--- src/rtl/int_ctrl_pkg.sv ---
// Shared types and defaults for the Gumnut interrupt controller.
package int_ctrl_pkg;

  localparam int PC_W = 12;

  localparam int              DEF_NUM_IRQ    = 4;
  localparam logic [PC_W-1:0] DEF_VEC_BASE   = 12'h001;
  localparam int              DEF_VEC_STRIDE = 2;

  typedef enum logic [1:0] {
    IDLE,
    SAVE,
    ISR,
    RESTORE
  } state_e;

  // A single source still needs a 1-bit id so the port never collapses to zero width.
  function automatic int id_width(input int n);
    return (n > 1) ? $clog2(n) : 1;
  endfunction

endpackage

--- src/rtl/int_prio_enc.sv ---
// Fixed-priority encoder: the lowest set index wins. Purely combinational.
module int_prio_enc
  import int_ctrl_pkg::*;
#(
  parameter int N    = DEF_NUM_IRQ,
  parameter int ID_W = id_width(N)
) (
  input  logic [N-1:0]    req_i,
  output logic [ID_W-1:0] id_o,
  output logic            vld_o
);

  // Scan downward so the last hit, i.e. the lowest index, is the one kept.
  always_comb begin
    id_o  = '0;
    vld_o = 1'b0;
    for (int i = N - 1; i >= 0; i--) begin
      if (req_i[i]) begin
        id_o  = ID_W'(i);
        vld_o = 1'b1;
      end
    end
  end

endmodule

--- src/rtl/int_ctrl.sv ---
// Interrupt controller: edge-latched requests, masked fixed-priority arbitration,
// and a SAVE/ISR/RESTORE entry-return sequence without nesting.
module int_ctrl
  import int_ctrl_pkg::*;
#(
  parameter int              NUM_IRQ    = DEF_NUM_IRQ,
  parameter logic [PC_W-1:0] VEC_BASE   = DEF_VEC_BASE,
  parameter int              VEC_STRIDE = DEF_VEC_STRIDE,
  localparam int             ID_W       = id_width(NUM_IRQ)
) (
  input  logic               gClk,
  input  logic               rst,
  input  logic [NUM_IRQ-1:0] irq_i,
  input  logic               mask_we_i,
  input  logic [NUM_IRQ-1:0] mask_i,
  input  logic               enai_i,
  input  logic               disi_i,
  input  logic               boundary_i,
  input  logic               reti_i,
  output logic               save_we_o,
  output logic               restore_o,
  output logic               pc_load_o,
  output logic [PC_W-1:0]    vector_pc_o,
  output logic [NUM_IRQ-1:0] ack_o,
  output logic [ID_W-1:0]    active_id_o,
  output logic               ie_o,
  output logic               busy_o,
  output logic [NUM_IRQ-1:0] pending_o
);

  state_e               state_q, state_d;
  logic [NUM_IRQ-1:0]   irq_prev_q, irq_prev_d;
  logic [NUM_IRQ-1:0]   pending_q, pending_d;
  logic [NUM_IRQ-1:0]   mask_q, mask_d;
  logic                 ie_q, ie_d;
  logic [ID_W-1:0]      active_id_q, active_id_d;
  logic [PC_W-1:0]      vector_q, vector_d;

  logic [NUM_IRQ-1:0]   edge_w;
  logic [NUM_IRQ-1:0]   eligible_w;
  logic [NUM_IRQ-1:0]   ack_w;
  logic [ID_W-1:0]      win_id_w;
  logic                 win_vld_w;
  logic [PC_W-1:0]      vec_calc_w;

  assign edge_w     = irq_i & ~irq_prev_q;
  assign eligible_w = pending_q & ~mask_q;
  assign vec_calc_w = VEC_BASE + PC_W'(win_id_w) * PC_W'(VEC_STRIDE);

  int_prio_enc #(
    .N    (NUM_IRQ),
    .ID_W (ID_W)
  ) u_prio (
    .req_i (eligible_w),
    .id_o  (win_id_w),
    .vld_o (win_vld_w)
  );

  always_comb begin
    ack_w = '0;
    for (int i = 0; i < NUM_IRQ; i++) begin
      ack_w[i] = (state_q == SAVE) && (active_id_q == ID_W'(i));
    end
  end

  always_ff @(posedge gClk) begin
    if (rst) begin
      state_q     <= IDLE;
      irq_prev_q  <= '0;
      pending_q   <= '0;
      mask_q      <= '0;
      ie_q        <= 1'b0;
      active_id_q <= '0;
      vector_q    <= VEC_BASE;
    end else begin
      state_q     <= state_d;
      irq_prev_q  <= irq_prev_d;
      pending_q   <= pending_d;
      mask_q      <= mask_d;
      ie_q        <= ie_d;
      active_id_q <= active_id_d;
      vector_q    <= vector_d;
    end
  end

  always_comb begin
    state_d     = state_q;
    irq_prev_d  = irq_i;
    // A fresh edge on the line being acknowledged must not be lost.
    pending_d   = (pending_q & ~ack_w) | edge_w;
    mask_d      = mask_we_i ? mask_i : mask_q;
    ie_d        = ie_q;
    active_id_d = active_id_q;
    vector_d    = vector_q;

    case (state_q)
      IDLE: begin
        if (disi_i) begin
          ie_d = 1'b0;
        end else if (enai_i) begin
          ie_d = 1'b1;
        end
        if (ie_q && boundary_i && win_vld_w) begin
          state_d     = SAVE;
          active_id_d = win_id_w;
          vector_d    = vec_calc_w;
        end
      end
      SAVE: begin
        ie_d    = 1'b0;
        state_d = ISR;
      end
      ISR: begin
        if (reti_i) begin
          state_d = RESTORE;
        end
      end
      RESTORE: begin
        ie_d    = 1'b1;
        state_d = IDLE;
      end
      default: begin
        state_d = IDLE;
      end
    endcase
  end

  assign save_we_o   = (state_q == SAVE);
  assign pc_load_o   = (state_q == SAVE);
  assign restore_o   = (state_q == RESTORE);
  assign ack_o       = ack_w;
  assign busy_o      = (state_q != IDLE);
  assign ie_o        = ie_q;
  assign active_id_o = active_id_q;
  assign vector_pc_o = vector_q;
  assign pending_o   = pending_q;

endmodule

--- config.mk ---
export PLATFORM = asap7
export DESIGN_NAME = int_ctrl
export DESIGN_NICKNAME = d
export VERILOG_FILES = /design/src/rtl/int_ctrl_pkg.sv /design/src/rtl/int_prio_enc.sv /design/src/rtl/int_ctrl.sv
export SDC_FILE = /design/constraint.sdc
export NUM_CORES = 1
export LEC_CHECK = 0
export ABC_AREA = 1
export ABC_CLOCK_PERIOD_IN_PS = 207
export BUFFER_PORTS_ARGS = -buffer_cell BUFx3_ASAP7_75t_R
export CELL_PAD_IN_SITES_DETAIL_PLACEMENT = 0
export CELL_PAD_IN_SITES_GLOBAL_PLACEMENT = 1
export CORE_MARGIN = 2
export CORE_UTILIZATION = 39
export CORNER = BC
export DETAILED_ROUTE_END_ITERATION = 12
export MAX_ROUTING_LAYER = M5
export PLACE_DENSITY_LB_ADDON = 0.08
export SLEW_MARGIN = 10
export SYNTH_ARGS = -nofsm -noshare
export SYNTH_HDL_FRONTEND = slang
export SYNTH_HIERARCHICAL = 1
export SYNTH_MINIMUM_KEEP_SIZE = 0
export SYNTH_SLANG_ARGS = --single-unit
--- constraint.sdc ---
# times in ps, capacitances in fF
create_clock -name gClk -period 207 [get_ports gClk]
set_input_delay 51.75 -clock gClk [delete_from_list [all_inputs] [get_ports gClk]]
set_output_delay 51.75 -clock gClk [all_outputs]
set_load 1 [all_outputs]
After elaboration in Yosys (flattened, before gate mapping)
Index checks and enable logic that the tools add are counted.

Bits in registers: 29. Bits of input ports: 15. Logic and storage cells: 51.

Add/sub/neg operators: 1. Eq/ne operators: 9. Multiplexer cells: 14. Bitwise logic cells: 7. Reduce and logical (&&, ||, !) cells: 13.

Operators with widths (number): $and 4x4->4 (3); $mux 2 (6); $not 4->4 (3); $eq 2x2->1 const B (4); $pmux 2 s4 (1); $logic_and 1x1->1 (6); $mux 1 (6); $reduce_and 2->1 (3); $add 1x3->4 const A (1); $eq 2x1->1 const B (2); $logic_not 2->1 (2); $ne 2x2->1 const B (2); $or 4x4->4 (1); $ne 3x3->1 const B (1); $pmux 1 s3 (1); $reduce_bool 3->1 (1); $reduce_bool 2->1 (1).

Depth between registers and ports, before layout
Gate-level depths: netlist of the first run.

Depth after elaboration: 9. Mapped depth: 8.

By module
Netlist of the first run, hierarchy kept.

Modules (own cells, without submodules): int_ctrl (instances 1, cells an instance 105, area an instance 13.005 µm², seq. area each 4.957 µm²); int_prio_enc (instances 1, cells an instance 9, area an instance 0.889 µm², seq. area each 0.000 µm²).

Least setup slack after synthesis of the first run
No wires, ideal clock.

Path type: reg-to-output. Start point: register state_q[1]. End point: output ack_o[0]. Data arrival time: 92.3 ps. Data required time: 155.2 ps. Slack: 63.0 ps. Cell stages (with the launch flop): 5. Buffers on the path: 1. Cell sequence: DFFHQNx1 -> BUFx6f -> INVx4 -> NOR2x2 -> AND3x2.

Cells in the longest elaborated chain, start to end: 2.

Ends and longest elaborated chain: from (decl) (RTL line int_ctrl.sv:31) `state_e state_q, state_d;`; from (signal assigned) (RTL line int_ctrl.sv:76) `state_q <= state_d;`; $eq 2x1->1; net pc_load_o (RTL line int_ctrl.sv:22) `output logic pc_load_o,`; $logic_and 1x1->1 (RTL line int_ctrl.sv:62) `ack_w[i] = (state_q == SAVE) && (active_id_q == ID_W'(i));`; to (decl) (RTL line int_ctrl.sv:24) `output logic [NUM_IRQ-1:0] ack_o,`.

The timed path passes the listed nets, and every way through them passes these cells.

Worst setup path after layout of the first run
Start point: register state_q[1]. End point: output ack_o[0].

Cells in the longest elaborated chain, start to end: 2.

Ends and longest elaborated chain (RTL line): $eq 2x1->1 (int_ctrl.sv:62); $logic_and 1x1->1 (int_ctrl.sv:62).

No other way between the ends.

==> impl_metrics.tcl, run 1 <==
set metrics [dict create \
    setup_viol 0 \
    initial_core_util_pct 41.63 \
    grt.total_usage_pct 4.491 \
    rows 21 \
    yosys.area.top_type "DFFHQNx1" \
    syn_inst 114 \
    ant_nets 0 \
    cts_buffers 3 \
    cts_root_buffer "BUFx2" \
    tritoncts "done" \
    hp-class "primary input to flip-flop" \
    slew_headroom_pct 83.62 \
    wl_per_cell_um 1.519 \
    finalWirelength_um 278 \
    die_w_um 9.968 \
    grt_start_max_net_pins 14 \
    worst-endpoint-arrival_ps 152 \
    htree_levels 1 \
    syn2layout_area_growth_pct 24.24 \
    p_per_area_nw_per_um2 17260 \
    peakVddDrop_v 0.008350 \
    status "complete, no violations" \
    critPathMaxFanout 6 \
    dr.pass1.iters 2 \
    crit_type "flip-flop to output pin" \
    timing.fmax_mhz 4917 \
    yosys.cell_types.count 22 \
    dp.cells 178 \
    fin_crit_ps 203.4 \
    synthTopCellsByCount "DFFHQNx1, INVx1, BUFx2" \
    synth_area_leaders "DFFHQNx1, NAND2x1, BUFx2" \
    grt_setup_unrepaired "true" \
    drc_errors 0 \
    synth-main-ff-cell "DFFHQNx1" \
    synth_seq_cells 17 \
    yosysTopAreaCellShare_pct 35.68 \
    final_util_pct 51.73 \
    route.vias.total 899 \
    grt_pass1_vias 914 \
    fillers 179 \
    synth-async-reset-ratio_pct 0 \
    cp.required_ps 155 \
    cts.sinks 17 \
    period_share_pct 98.25 \
    synth_most_common_cell "DFFHQNx1" \
    coreArea_um2 33.37 \
    nNetsFinal 157 \
    clk_latency_ps 34 \
    p_leak_nw 10.74 \
    finish.instance_area_um2 17.26 \
    endpoint_kind "output pin" \
    dieArea_um2 99.36 \
    p_total_w 0.0002980 \
    clk_pin_slew_ps 22 \
    io_buffers 31 \
    die_h_um 9.968 \
    hpwl_um 244 \
    detailed_place.area_um2 16.71 \
    drive_gt1_share_pct 45.39 \
    ioPinCount 42 \
    clock_path_buffers 2 \
    gp_congestion 0.5500 \
    drv_cap 0 \
    grt_pass1_wl_um 422 \
    holdBufCountCts 0 \
    worst_slew_pin_slew_ps 52.41 \
    fin_cells 183 \
    setup_ws_ps 3.613 \
    syn_area_per_cell_um2 0.1219 \
    synth_seq_area_share_pct 35.68 \
    rrSetupSlack_ps 59 \
    overflow 0 \
    n_antenna_cell 0 \
    dr.first_iter.drc_count 2 \
    yosysWarnings 33 \
    start_kind "flip-flop" \
    skew_ps 3.454 \
    drv_slew 0 \
    netlist_area_um2 13.90 \
    final_hold_viol_count 0 \
    place_ws_ps 33.96 \
    avgViaCountPerCell 4.913 \
]
-- power by group --
group          total (W)  internal [W]  switching (W)
sequential      0.000137      0.000131     0.00000579
clock          0.0000932     0.0000522      0.0000410
combinational  0.0000677     0.0000315      0.0000362
total           0.000298      0.000215      0.0000830
-- metrics by stage --
step	setup TNS, ps	hold slack (ps)
after floorplan	0	38.10
after global routing	-2.296	25.62
final	0	26.98
after CTS	0	25.57
after detailed placement	0	39.15
after global placement	0	38.68
-- worst max-delay path, stage by stage (launching register included) --
cell      delay, ps
DFFHQNx2         58
INVx4             8
NOR2x2           12
AND3x2           26
BUFx3            14
-- final cells by class --
class / instances / area (µm²) / share of cell area (%)
multi-input cells: 58 / 6.357 / 36.82
well taps: 42 / 1.225 / 7.095
flip-flops and latches: 17 / 4.972 / 28.80
clock buffers: 4 / 0.4520 / 2.618
inverters: 20 / 1.021 / 5.912
tie cells: 10 / 0.4374 / 2.534
repair buffers: 32 / 2.799 / 16.22
-- worst paths after layout --
kind	startpoint	endpoint	cells after the start
hold reg to reg	irq_prev_q[0]	pending_o[0]	2
setup / recovery	state_q[1]	ack_o[0]	4
setup reg to reg	mask_q[2]	vector_pc_o[1]	8
hold / removal	rst	vector_pc_o[2]	2
-- layer usage --
layer,vias to the layer above,GRT usage [%],wire (µm)
M1,378,-,-
M2,441,6.460,102
M3,55,5.221,104
M4,25,3.013,40
M5,0,2.733,31
M6,0,-,0
M7,-,-,0
-- sequential cells by signal (all words and copies together), names as in the netlist --
name,count
irq_prev_q,4
ie_o,1
pending_o,4
mask_q,4
state_q,2
vector_pc_o,2
-- repair_timing --
item,in CTS,in global routing
endpoints found under the setup margin,4,4
gates cloned,0,0
pin swaps,0,0
resized for setup,1,0
setup buffers,0,1
-- cell families after synthesis --
logic type / count (synthesis) / share of synthesized area (%)
flip-flops: 17 / 35.68
AO/OA/AOI/OAI: 22 / 18.05
buffers and inverters: 37 / 17.94
other: 2 / 0.6296
AND/OR/NAND/NOR: 36 / 27.70
-- placed cells by master (no fill, tap or decap), drive strengths merged --
cell and count:
AND2 5, AND3 5, AOI21 5, AOI211 1
BUF 36, DFFHQN 17, INV 20, NAND2 11
NAND3 4, NOR2 11, OA21 8, OAI21 8
TIEHI 1, TIELO 9
Note: power is estimated with default switching activity, not from simulation.
==> run 2: changes to the inputs <==
- ABC_CLOCK_PERIOD_IN_PS: 207 -> unset
- CELL_PAD_IN_SITES_DETAIL_PLACEMENT: 0 -> 2
- CELL_PAD_IN_SITES_GLOBAL_PLACEMENT: 1 -> 2
- CORE_UTILIZATION: 39 -> 31
==> run 2 against run 1 <==
  * Maximum frequency increased by 1.9%
  * Combinational power increased by 2%
  * Critical endpoint is now ack_o[2]
  * Count of clock-buffer cells in the layout unchanged
  * Setup slack improved by 3.7 ps
  * Worst hold slack got worse by 0.059 ps
  * Clock power increased by 2%
  * Largest power group unchanged
  * Clock skew decreased by 0.75 ps
  * Sequential power about the same
==> impl_metrics.tcl, run 2 (same netlist as run 1, synthesis figures left out) <==
set metrics [dict create \
    status "complete, no violations" \
    detailed_place.area_um2 16.88 \
    cp_slowest_cell "DFFHQNx2" \
    setup_tns_ps 0 \
    timing.fmax_mhz 5008 \
    final_hold_viol_count 0 \
    rrSetupSlack_ps 58 \
    route.vias.total 916 \
    io_buffers 31 \
    hold_end "vector_pc_o[1]" \
    cts_root_buffer "BUFx2" \
    power_switching_w 0.00008542 \
    cts_buffers 3 \
    wl_per_cell_um 1.705 \
    initial_core_util_pct 32.28 \
    p_leak_nw 10.93 \
    tritoncts "done" \
    skew_ps 2.700 \
    fillers 290 \
    crit_type "flip-flop to output pin" \
    dp.cells 184 \
    cp.required_ps 155 \
    p_sw_share_pct 28.39 \
    clk_latency_ps 34 \
    syn2layout_area_growth_pct 26.23 \
    worst_slew_pin_slew_ps 34.74 \
    grt_use_m4_pct 2.865 \
    layout_commonest_cell "BUFx3" \
    drc_errors 0 \
    worst-endpoint-arrival_ps 148 \
    drv_slew 0 \
    fin_cells 190 \
    ant_nets 0 \
    period_share_pct 96.47 \
    hp-class "primary input to flip-flop" \
    p_clk_share_pct 31.6 \
    coreArea_um2 43.04 \
    clk_pin_slew_ps 23 \
    cp_cell_sequence "NOR2x2, AND3x2, BUFx3" \
    avgViaCountPerCell 4.821 \
    gr-max-usage-layer "M2" \
    whs_path_depth 2 \
    rr_endpoint "vector_pc_o[2]" \
    reg2regPathDepth 8 \
    setup_viol 0 \
    mostFrequentLayoutCells "BUFx3, DFFHQNx1, INVx1" \
    gp_congestion 0.5543 \
    slew_headroom_pct 89.14 \
    grt_use_m2_pct 6.700 \
    p_seq_share_pct 45.5 \
    hpwl_um 279.1 \
    holdBufCountCts 0 \
    die_w_um 10.69 \
    finalWirelength_um 324 \
    n_antenna_cell 0 \
    grt_pass1_wl_um 505 \
    clock_path_buffers 2 \
    ioPinCount 42 \
    drv_cap 0 \
    critPathMaxFanout 6 \
    grt_start_max_net_pins 14 \
    drive_gt1_share_pct 46.48 \
    combPwrFrac_pct 22.9 \
    grt.total_usage_pct 4.667 \
    min_from "rst" \
    dr.first_iter.drc_count 6 \
    overflow 0 \
    htree_levels 1 \
    gr-usage-m3_pct 6.548 \
    endpoint_kind "output pin" \
    worstReg2RegStart "mask_q[2]" \
    grt_setup_unrepaired "false" \
    nNetsFinal 158 \
    dr.pass1.iters 2 \
    fin_crit_ps 199.7 \
    finish.instance_area_um2 17.54 \
    die_h_um 10.69 \
    dieArea_um2 114.4 \
    p_per_area_nw_per_um2 17160 \
    p_int_w 0.0002155 \
    peakVddDrop_v 0.002930 \
    rows 24 \
    max_stage_delay_ps 58 \
    cts.sinks 17 \
    start_kind "flip-flop" \
    grt_pass1_vias 1012 \
]
run 2: cell count changes in the layout (fill, tap and decap cells not counted), sizes merged:
| cell | delta |
|---|---|
| BUF | +1 |
run 2: metal layers:
metal	wire length, µm	vias up	part of all wire [%]
M1	-	380	-
M2	120	460	37
M3	133	52	41
M6	0	0	0
M5	25	0	7.7
M4	45	24	14
M7	0	-	0
run 2: through the flow:
step                      total power [W]  utilization [%]  hold WS (ps)  setup slack, ps
after CTS                       0.0003049            40.72         26.07            1.540
after global placement          0.0002096            39.23         38.77            34.52
after detailed placement        0.0002101            39.23         39.29            32.66
after floorplan                 0.0001958                -         38.10            62.96
final                           0.0003009            40.75         26.92            7.316
after global routing            0.0003113            40.75         25.22           0.9913
run 2: worst max-delay path: cells and delay by family, from the launching register on:
kind,cells,cell delay (ps)
DFF,1,58
and+or+nand+nor,2,42
buffers and inverters,1,14
run 2: area by class of cell:
type | count | area (µm²) | area share [%]
Multi-Input combinational cell | 58 | 6.357 | 36.24
Clock buffer | 4 | 0.4520 | 2.577
Sequential cell | 17 | 4.986 | 28.43
Tie cell | 10 | 0.4374 | 2.494
Timing Repair Buffer | 33 | 2.887 | 16.46
Inverter | 20 | 1.021 | 5.819
Tap cell | 48 | 1.400 | 7.980
run 2: worst max-delay path by stage:
stage / startpoint / to / slack (ps)
final: state_q[0] / ack_o[2] / 7
after global routing: state_q[0] / ack_o[2] / 1
after CTS: state_q[0] / ack_o[2] / 2
after detailed placement: state_q[1] / ack_o[2] / 33
after global placement: state_q[1] / ack_o[2] / 35
after floorplan: state_q[1] / ack_o[0] / 63
run 2: what timing repair did:
item                                   CTS  global route
resized for setup                        1             1
setup buffers                            2             0
setup endpoints to repair                4             4
pin swaps                                0             0
endpoints found under the hold margin    0             0
run 2: power groups by stage:
| stage | Combinational [W] | Sequential [W] | Clock [W] |
|---|---|---|---|
| 3_3_place_gp | 0.0000678 | 0.000142 | 0 |
| 4_1_cts | 0.0000698 | 0.000137 | 0.0000982 |
| 5_1_grt | 0.0000729 | 0.000138 | 0.000101 |
| 6_report | 0.0000689 | 0.000137 | 0.0000951 |
| 3_5_place_dp | 0.0000682 | 0.000142 | 0 |
| 2_1_floorplan | 0.0000561 | 0.000140 | 0 |
==> run 3: changes to the inputs <==
- CORE_MARGIN: 2 -> unset
==> run 3 against run 2 <==
  * Maximum frequency grew 0.39%
  * Critical path depth grew 1
  * Register-to-register slack is essentially flat
  * Total power grew 12%
  * Global-route usage grew 1.6 points
  * Count of clock-buffer cells in the layout is the same
  * First-iteration DRC count shrank 67%
  * Sequential share of layout area shrank 0.60 points
  * Non-clock buffer count grew 2
  * Sequential power is essentially flat
  * Final cell count grew 1.1%
==> impl_metrics.tcl, run 3 (same netlist as run 1, synthesis figures left out) <==
set metrics [dict create \
    drc_errors 0 \
    layout_commonest_cell "BUFx3" \
    status "complete, no violations" \
    ioPinCount 42 \
    route.vias.total 913 \
    die_w_um 8.694 \
    p_leak_nw 11.45 \
    hold_end "vector_pc_o[1]" \
    htree_levels 1 \
    clk_pin_slew_ps 27 \
    fin_crit_ps 198.9 \
    overflow 0 \
    worstReg2RegStart "mask_q[3]" \
    holdWs_ps 25.00 \
    drv_cap 0 \
    coreArea_um2 43.04 \
    cts_root_buffer "BUFx2" \
    slew_headroom_pct 89.69 \
    drt-m2-wl_um 122 \
    endpoint_kind "output pin" \
    rr_endpoint "vector_pc_o[2]" \
    skew_ps 2.871 \
    ant_nets 0 \
    tritoncts "done" \
    finish.instance_area_um2 17.92 \
    min_from "rst" \
    setup_viol 0 \
    reg2regPathDepth 8 \
    syn2layout_area_growth_pct 28.96 \
    grt_pass1_wl_um 459 \
    period_share_pct 96.09 \
    dr.pass1.iters 2 \
    worst-endpoint-arrival_ps 147 \
    grt_setup_unrepaired "false" \
    nNetsFinal 160 \
    peakVddDrop_v 0.004332 \
    setup_tns_ps 0 \
    io_buffers 31 \
    gp_congestion 0.5473 \
    crit_type "flip-flop to output pin" \
    rrSetupSlack_ps 57 \
    wl_per_cell_um 1.422 \
    final_hold_viol_count 0 \
    place_ws_ps 32.28 \
    drv_slew 0 \
    start_kind "flip-flop" \
    hpwl_um 230.5 \
    rows 24 \
    grt_pass1_vias 996 \
    initial_core_util_pct 32.28 \
    setup_ws_ps 8.093 \
    whs_path_depth 2 \
    mostFrequentLayoutCells "BUFx3, DFFHQNx1, INVx1" \
    wl_m3_um 113 \
    clk_latency_ps 35 \
    drive_gt1_share_pct 47.22 \
    die_h_um 8.694 \
    p_per_area_nw_per_um2 18820 \
    clock_path_buffers 2 \
    cts.sinks 17 \
    worst_slew_pin_slew_ps 32.99 \
    p_total_w 0.0003373 \
    holdBufCountCts 0 \
    multiInputGateArea_um2 6.357 \
    n_antenna_cell 0 \
    cp.required_ps 155 \
    regArea_um2 4.986 \
    dieArea_um2 75.59 \
    cts_buffers 3 \
    avgViaCountPerCell 4.755 \
    grt_start_max_net_pins 14 \
    fillers 289 \
    grt.total_usage_pct 6.313 \
    wl_m4_um 17 \
    timing.fmax_mhz 5027 \
    hp-class "primary input to flip-flop" \
    finalWirelength_um 273 \
    dr.first_iter.drc_count 2 \
    detailed_place.area_um2 16.88 \
    critPathMaxFanout 6 \
]
run 3: per-stage QoR:
step           utilization, %  cells
6_report                41.63    192
5_1_grt                 41.63    192
4_1_cts                 41.23    190
3_5_place_dp            39.23    184
3_3_place_gp            39.23    184
2_1_floorplan               -    122
run 3: where the power goes:
group | switching (W) | internal, W
registers | 0.00000515 | 0.000131
clock network | 0.0000470 | 0.0000838
logic | 0.0000373 | 0.0000326
run 3: timing repair:
item                       in CTS  in global routing
cloned                          0                  0
setup endpoints to repair       4                  1
setup buffers                   2                  2
resized for setup               2                  0
run 3: worst max path at each step:
stage	cells past startpoint	start	slack, ps	endpoint
2_1_floorplan	4	state_q[1]	63	ack_o[0]
3_3_place_gp	4	state_q[1]	35	ack_o[2]
3_5_place_dp	4	state_q[1]	32	ack_o[2]
4_1_cts	3	state_q[0]	4	ack_o[2]
5_1_grt	4	state_q[1]	3	ack_o[2]
6_report	4	state_q[1]	8	ack_o[2]
run 3: final cells by class:
cell class | instances | area share [%]
repair buffers | 35 | 17.09
well taps | 48 | 7.811
tie cells | 10 | 2.441
multi-input cells | 58 | 35.48
inverters | 20 | 5.696
flip-flops and latches | 17 | 27.83
clock buffers | 4 | 3.662
run 3: worst max-delay path: stages (launching register included):
cell	delay (ps)
DFFHQNx2	54
INVx4	7
NOR2x2	11
AND3x2	26
BUFx3	14
run 3: routing by layer:
| layer | vias up | share of wire [%] | track usage (%) |
|---|---|---|---|
| M1 | 384 | - | - |
| M2 | 449 | 45 | 10.47 |
| M3 | 53 | 41 | 8.748 |
| M4 | 27 | 6.2 | 2.107 |
| M5 | 0 | 7.0 | 2.545 |
| M6 | 0 | 0 | - |
| M7 | - | 0 | - |
